`src/rtl/contadores_pkg.sv`:
```
// Shared types and default sizes for the counter RAM and its read-side sequencer.
package contadores_pkg;

    localparam int unsigned BITS_DIRECT  = 6;
    localparam int unsigned SIZE_COUNTER = 4;

    // Scan sequencer states; the NEXT decision is folded into SEND/CLEAR/WAIT.
    typedef enum logic [2:0] {
        StIdle,
        StIssue,
        StWait,
        StSend,
        StClear,
        StDone
    } state_e;

endpackage

```
`src/rtl/contadores_if.sv`:
```
// Counter RAM read/clear port plus the {address, count} valid/ready output stream.
interface contadores_if
    import contadores_pkg::*;
#(
    parameter int unsigned bitsDirect  = BITS_DIRECT,
    parameter int unsigned sizeCounter = SIZE_COUNTER
) ();

    logic [bitsDirect-1:0]  ram_adress;
    logic                   ram_count_read;
    logic                   ram_count_reset;
    logic [sizeCounter-1:0] ram_count_out;

    logic                   out_valid;
    logic                   out_ready;
    logic [bitsDirect-1:0]  out_addr;
    logic [sizeCounter-1:0] out_count;

    modport master (
        output ram_adress,
        output ram_count_read,
        output ram_count_reset,
        input  ram_count_out,
        output out_valid,
        input  out_ready,
        output out_addr,
        output out_count
    );

    modport slave (
        input  ram_adress,
        input  ram_count_read,
        input  ram_count_reset,
        output ram_count_out,
        input  out_valid,
        output out_ready,
        input  out_addr,
        input  out_count
    );

endinterface

```
`src/rtl/contadores_addr_gen.sv`:
```
// Scan index register: loads the range at start, steps modulo 2**bitsDirect, flags the last entry.
module contadores_addr_gen
    import contadores_pkg::*;
#(
    parameter int unsigned bitsDirect = BITS_DIRECT
) (
    input  logic                  clk,
    input  logic                  rst_n,
    input  logic                  load_i,
    input  logic                  inc_i,
    input  logic [bitsDirect-1:0] first_addr_i,
    input  logic [bitsDirect-1:0] last_addr_i,
    output logic [bitsDirect-1:0] idx_o,
    output logic [bitsDirect-1:0] idx_inc_o,
    output logic                  is_last_o
);

    logic [bitsDirect-1:0] idx_q;
    logic [bitsDirect-1:0] last_q;

    always_ff @(posedge clk or negedge rst_n) begin
        if (!rst_n) begin
            idx_q  <= '0;
            last_q <= '0;
        end else if (load_i) begin
            idx_q  <= first_addr_i;
            last_q <= last_addr_i;
        end else if (inc_i) begin
            idx_q  <= idx_inc_o;
        end
    end

    // Natural overflow gives the wrap through the top address back to 0.
    assign idx_inc_o = idx_q + 1'b1;
    assign idx_o     = idx_q;
    assign is_last_o = (idx_q == last_q);

endmodule

```
`src/rtl/contadores_reader.sv`:
```
// Read-side sequencer for the counter RAM: sweeps an inclusive address range and streams
// {address, count}, optionally clearing each entry. CONTADORES_SKIP_ZERO_EN drops zero entries.
module contadores_reader
    import contadores_pkg::*;
#(
    parameter int unsigned bitsDirect  = BITS_DIRECT,
    parameter int unsigned sizeCounter = SIZE_COUNTER
) (
    input  logic                  clk,
    input  logic                  gen_reset_n,
    input  logic                  start,
    input  logic                  clear_en,
    input  logic [bitsDirect-1:0] first_addr,
    input  logic [bitsDirect-1:0] last_addr,
    input  logic                  abort,
    output logic                  busy,
    output logic                  done,
    contadores_if.master          bus
);

    state_e                state_q;
    logic                  clear_q;
    logic                  abort_q;

    logic [bitsDirect-1:0] idx;
    logic [bitsDirect-1:0] idx_inc;
    logic                  is_last;

    logic                  load;
    logic                  step;
    logic                  finish;
    logic                  inc;
    logic                  skip_zero;

    contadores_addr_gen #(
        .bitsDirect (bitsDirect)
    ) u_addr_gen (
        .clk          (clk),
        .rst_n        (gen_reset_n),
        .load_i       (load),
        .inc_i        (inc),
        .first_addr_i (first_addr),
        .last_addr_i  (last_addr),
        .idx_o        (idx),
        .idx_inc_o    (idx_inc),
        .is_last_o    (is_last)
    );

    // step marks an entry boundary: the point where the scan either ends or moves on.
    always_comb begin
        skip_zero = 1'b0;
`ifdef CONTADORES_SKIP_ZERO_EN
        skip_zero = (state_q == StWait) && (bus.ram_count_out == '0);
`endif
        load   = (state_q == StIdle) && start;
        finish = is_last || abort_q || abort;
        step   = ((state_q == StSend) && bus.out_ready && !clear_q)
                 || (state_q == StClear)
                 || skip_zero;
        inc    = step && !finish;
    end

    always_ff @(posedge clk or negedge gen_reset_n) begin
        if (!gen_reset_n) begin
            state_q             <= StIdle;
            clear_q             <= 1'b0;
            abort_q             <= 1'b0;
            busy                <= 1'b0;
            done                <= 1'b0;
            bus.ram_adress      <= '0;
            bus.ram_count_read  <= 1'b0;
            bus.ram_count_reset <= 1'b0;
            bus.out_valid       <= 1'b0;
            bus.out_addr        <= '0;
            bus.out_count       <= {sizeCounter{1'b0}};
        end else begin
            bus.ram_count_read  <= 1'b0;
            bus.ram_count_reset <= 1'b0;
            done                <= 1'b0;

            if (abort && (state_q != StIdle) && (state_q != StDone)) begin
                abort_q <= 1'b1;
            end

            case (state_q)
                StIdle: begin
                    if (start) begin
                        state_q            <= StIssue;
                        busy               <= 1'b1;
                        clear_q            <= clear_en;
                        abort_q            <= 1'b0;
                        bus.ram_adress     <= first_addr;
                        bus.ram_count_read <= 1'b1;
                    end
                end
                StIssue: begin
                    state_q <= StWait;
                end
                StWait: begin
                    bus.out_addr  <= idx;
                    bus.out_count <= bus.ram_count_out;
                    if (!skip_zero) begin
                        bus.out_valid <= 1'b1;
                        state_q       <= StSend;
                    end
                end
                StSend: begin
                    if (bus.out_ready) begin
                        bus.out_valid <= 1'b0;
                        if (clear_q) begin
                            state_q             <= StClear;
                            bus.ram_adress      <= idx;
                            bus.ram_count_reset <= 1'b1;
                        end
                    end
                end
                StClear: begin
                end
                StDone: begin
                    state_q <= StIdle;
                    abort_q <= 1'b0;
                end
                default: begin
                    state_q <= StIdle;
                end
            endcase

            // Entry boundary overrides the per-state next state chosen above.
            if (step) begin
                if (finish) begin
                    state_q <= StDone;
                    busy    <= 1'b0;
                    done    <= 1'b1;
                end else begin
                    state_q            <= StIssue;
                    bus.ram_adress     <= idx_inc;
                    bus.ram_count_read <= 1'b1;
                end
            end
        end
    end

endmodule
```
`src/flat_wrapper.sv`:
```
// flat-port wrapper written by rule: the top's interface ports become plain ports
module contadores_reader_flat import contadores_pkg::*;
#(
    parameter int unsigned bitsDirect  = BITS_DIRECT,
    parameter int unsigned sizeCounter = SIZE_COUNTER
)
  (clk, gen_reset_n, start, clear_en, first_addr, last_addr, abort, busy, done, bus_ram_adress, bus_ram_count_read, bus_ram_count_reset, bus_ram_count_out, bus_out_valid, bus_out_ready, bus_out_addr, bus_out_count);
  contadores_if #(.bitsDirect(bitsDirect), .sizeCounter(sizeCounter)) bus_i ();
  input  logic clk;
  input  logic gen_reset_n;
  input  logic start;
  input  logic clear_en;
  input  logic [bitsDirect-1:0] first_addr;
  input  logic [bitsDirect-1:0] last_addr;
  input  logic abort;
  output logic busy;
  output logic done;
  output wire logic [$bits(bus_i.ram_adress)-1:0] bus_ram_adress;
  output wire logic [$bits(bus_i.ram_count_read)-1:0] bus_ram_count_read;
  output wire logic [$bits(bus_i.ram_count_reset)-1:0] bus_ram_count_reset;
  input wire logic [$bits(bus_i.ram_count_out)-1:0] bus_ram_count_out;
  output wire logic [$bits(bus_i.out_valid)-1:0] bus_out_valid;
  input wire logic [$bits(bus_i.out_ready)-1:0] bus_out_ready;
  output wire logic [$bits(bus_i.out_addr)-1:0] bus_out_addr;
  output wire logic [$bits(bus_i.out_count)-1:0] bus_out_count;
  assign bus_ram_adress = bus_i.ram_adress;
  assign bus_ram_count_read = bus_i.ram_count_read;
  assign bus_ram_count_reset = bus_i.ram_count_reset;
  assign bus_i.ram_count_out = bus_ram_count_out;
  assign bus_out_valid = bus_i.out_valid;
  assign bus_i.out_ready = bus_out_ready;
  assign bus_out_addr = bus_i.out_addr;
  assign bus_out_count = bus_i.out_count;
  contadores_reader #(.bitsDirect(bitsDirect), .sizeCounter(sizeCounter)) u_core (.clk(clk), .gen_reset_n(gen_reset_n), .start(start), .clear_en(clear_en), .first_addr(first_addr), .last_addr(last_addr), .abort(abort), .busy(busy), .done(done), .bus(bus_i));
endmodule
```
`config.mk`:
```
export PLATFORM = ihp-sg13g2
export DESIGN_NAME = contadores_reader_flat
export DESIGN_NICKNAME = d
export VERILOG_FILES = /design/src/rtl/contadores_pkg.sv /design/src/rtl/contadores_if.sv /design/src/rtl/contadores_addr_gen.sv /design/src/rtl/contadores_reader.sv /design/src/flat_wrapper.sv
export SDC_FILE = /design/constraint.sdc
export NUM_CORES = 1
export LEC_CHECK = 0
export BUFFER_PORTS_ARGS = -buffer_cell sg13g2_buf_2
export CAP_MARGIN = 20
export CELL_PAD_IN_SITES_DETAIL_PLACEMENT = 1
export CELL_PAD_IN_SITES_GLOBAL_PLACEMENT = 1
export CORE_UTILIZATION = 45
export CTS_CLUSTER_DIAMETER = 100
export DETAILED_ROUTE_END_ITERATION = 6
export PLACE_DENSITY_LB_ADDON = 0.08
export SYNTH_ARGS = -nofsm -noshare
export SYNTH_HDL_FRONTEND = slang
export SYNTH_SLANG_ARGS = --single-unit
```
`constraint.sdc`:
```
create_clock -name clk -period 1.7 [get_ports clk]
set_input_delay 0.34 -clock clk [delete_from_list [all_inputs] [get_ports clk]]
set_output_delay 0.34 -clock clk [all_outputs]
set_load 0.05 [all_outputs]
```
==> flow_metrics.env <==
export IMPL_grt_pass1_vias=1637
export IMPL_drt_first_iter_violations=67
export IMPL_grt_max_degree=9
export IMPL_vias=1499
export IMPL_wl_per_cell_um=28.42
export IMPL_n_fill_cell=508
export IMPL_p_leak_nw=231.7
export IMPL_crit_fanout=8
export IMPL_drv_slew=0
export IMPL_finalSetupTns_ns=0
export IMPL_synth_area_leaders="dfrbpq_1 52%, mux2_1 11%, buf_4 2.8%"
export IMPL_tap_cells=0
export IMPL_syn2layout_area_growth_pct=12.35
export IMPL_critPathKind="flip-flop to flip-flop"
export IMPL_insertion_delay_ns=0.23
export IMPL_p_comb_share_pct=39.2
export IMPL_drc_errors=0
export IMPL_power_density_nw_per_um2=960.1
export IMPL_max_cap_violations=0
export IMPL_synth_top_cell_area_share_pct=51.95
export IMPL_first_pass_iters=4
export IMPL_switchingPower_mw=1.296
export IMPL_root_buffer="buf_4"
export IMPL_die_w_um=124.2
export IMPL_required_ns=1.79
export IMPL_ys_ff_latch=38
export IMPL_endpoint_kind="flip-flop"
export IMPL_core_area_sq_um=7720
export IMPL_min_period_ns=1.534
export IMPL_clk_path_buf_depth=2
export IMPL_finalCritPeriodShare_pct=90.25
export IMPL_cts_sinks=38
export IMPL_cts_resized=0
export IMPL_drive_gt1_share_pct=23.77
export IMPL_synth_largest_area_cell="dfrbpq_1"
export IMPL_numCtsBuffers=9
export IMPL_cts_setup_buffers=0
export IMPL_antenna_found_initial=0
export IMPL_p_seq_share_pct=50.1
export IMPL_place_inst=233
export IMPL_final_cells=244
export IMPL_clkTransAtPathRegs_ns=0.04
export IMPL_start_util_pct=46.42
export IMPL_p_sw_share_pct=33.52
export IMPL_drv_fanout=0
export IMPL_hold_violations=0
export IMPL_syn_instance_count=183
export IMPL_p_clk_share_pct=10.6
export IMPL_globalRouteOverflowTotal=0
export IMPL_gp_congestion=0.4681
export IMPL_ys_flop_type="dfrbpq_1"
export IMPL_cts_tree="built"
export IMPL_finalSetupViolCount=0
export IMPL_drtAntennaViolNets=0
export IMPL_syn_avg_cell_area_sq_um=19.58
export IMPL_cts_hold_buf=0
export IMPL_ys_types=32
export IMPL_io_pins=43
export IMPL_hpwl_um=5292
export IMPL_h_tree_depth=3
export IMPL_start_kind="flip-flop"
export IMPL_fin_skew_ns=0.007392
export IMPL_portBuffers=42
export IMPL_routed_wirelength_um=6935
export IMPL_status="complete, no violations"
export IMPL_fp_row_count=23
export IMPL_min_path_type="flip-flop to flip-flop"
export IMPL_rsz0062_at_grt="false"
export IMPL_tightest_slew_ns=0.4759
export IMPL_nNetsFinal=266
export IMPL_synth_warnings=1
export IMPL_ys_seq_area_share_pct=51.95
export IMPL_vdd_drop_max_v=0.01787
export IMPL_syn_nets=205
export IMPL_internal_power_mw=2.570
export IMPL_synth_area_sq_um=3583
export IMPL_slew_headroom_pct=81.02
export IMPL_cp_arrival_ns=1.62
export IMPL_diodes=0
export IMPL_max_freq_mhz=651.8
export IMPL_grt_pass1_wl_um=10990
export IMPL_dieHeight_um=124.2
export IMPL_dieArea_sq_um=15430
export IMPL_vias_per_cell=6.143
export IMPL_grtUsageTotal_pct=6.522
## power by group through the flow
stage / combinational, mW / clock, mW / sequential (mW)
6_report: 1.52 / 0.411 / 1.94
5_1_grt: 1.65 / 0.459 / 1.98
4_1_cts: 1.54 / 0.422 / 1.95
3_5_place_dp: 1.53 / 0 / 1.96
3_3_place_gp: 1.49 / 0 / 1.95
2_1_floorplan: 0.923 / 0 / 2.23
## final timing paths
check | slack [ns] | start | depth (start not counted) | to
worst max-delay path | 0.17 | u_core.state_q[1] | 8 | u_core.u_addr_gen.idx_o[5]
worst min-delay path | 0.29 | u_core.busy | 2 | u_core.busy
worst max register to register | 0.17 | u_core.state_q[1] | 8 | u_core.u_addr_gen.idx_o[5]
worst min register to register | 0.29 | u_core.busy | 2 | u_core.busy
max in group asynchronous | 0.90 | gen_reset_n | 3 | u_core.bus.ram_count_reset
min in group asynchronous | 0.34 | gen_reset_n | 1 | u_core.bus.out_addr[3]
## cell usage after synthesis, types with 2 or more instances
master	number
dfrbpq_1	38
nor2_1	4
inv_1	14
buf_4	7
xnor2_1	4
nand4_1	6
or2_1	2
nand2b_1	2
a21oi_1	4
a221oi_1	2
a21o_1	2
buf_1	3
mux2_1	22
o21ai_1	10
nand2_1	12
xor2_1	7
a22oi_1	8
nand3_1	9
nor3_1	7
nand3b_1	7
buf_16	2
## sequential cells by signal, summed over array words and instances (netlist names)
register,count
u_core.bus.ram_adress,6
u_core.bus.out_count,4
u_core.done,1
u_core.bus.out_addr,6
u_core.u_addr_gen.last_q,6
u_core.busy,1
u_core.abort_q,1
u_core.clear_q,1
u_core.state_q,3
u_core.u_addr_gen.idx_o,6
u_core.bus.ram_count_reset,1
u_core.bus.ram_count_read,1
u_core.bus.out_valid,1
## kinds of logic after synthesis
| kind of cell | share of synthesized area (%) |
|---|---|
| XOR/XNOR | 4.456 |
| flip-flops | 51.95 |
| buffers and inverters | 9.013 |
| AND/OR/NAND/NOR | 15.95 |
| AO/OA/AOI/OAI | 7.486 |
| multiplexers | 11.14 |
## stage by stage
step	utilization, %	hold WS (ns)	instance area [sq um]	setup WS, ns	power, mW
6_report	52.15	0.2922	4026	0.1657	3.865
2_1_floorplan	-	0.3066	3583	0.4933	3.156
3_5_place_dp	50.32	0.2822	3885	0.1398	3.484
5_1_grt	52.15	0.2756	4026	0.02505	4.084
3_3_place_gp	50.32	0.2786	3885	0.2198	3.439
4_1_cts	52.15	0.2934	4026	0.1861	3.905
## per-layer routing
metal | GRT usage [%] | wire length, um | up-vias | share of wire [%]
Metal5 | 0 | 0 | - | 0
Metal3 | 9.904 | 3059 | 6 | 44
Metal2 | 17.10 | 3824 | 703 | 55
Metal4 | 0 | 51 | 0 | 0.74
Metal1 | - | - | 790 | -
## cell type report
| type | count | area (sq um) | share of cell area [%] |
|---|---|---|---|
| clock buffers | 9 | 130.6 | 3.245 |
| clock inverters | 2 | 10.89 | 0.2704 |
| inverters | 14 | 76.20 | 1.893 |
| multi-input cells | 117 | 1399 | 34.75 |
| flip-flops and latches | 38 | 1862 | 46.24 |
| repair buffers | 64 | 547.9 | 13.61 |
## critical path, stage by stage (launching register included)
cell      delay [ns]
dfrbpq_1        0.21
buf_1           0.14
nor2_1          0.16
nand2_1         0.11
a221oi_1        0.17
buf_1           0.17
buf_1           0.19
nand3b_1        0.12
nand4_1         0.14
## layout by cell type, fill, tap and decap left out, drive strengths merged, types with 6 or more instances in the layout
cell type,instances
xor2,7
inv,16
dfrbpq,38
nand2,13
mux2,22
nor3,8
nand4,6
o21ai,10
nand3,9
a22oi,8
buf,73
nand3b,7
(Power assumes the default switching activity.)
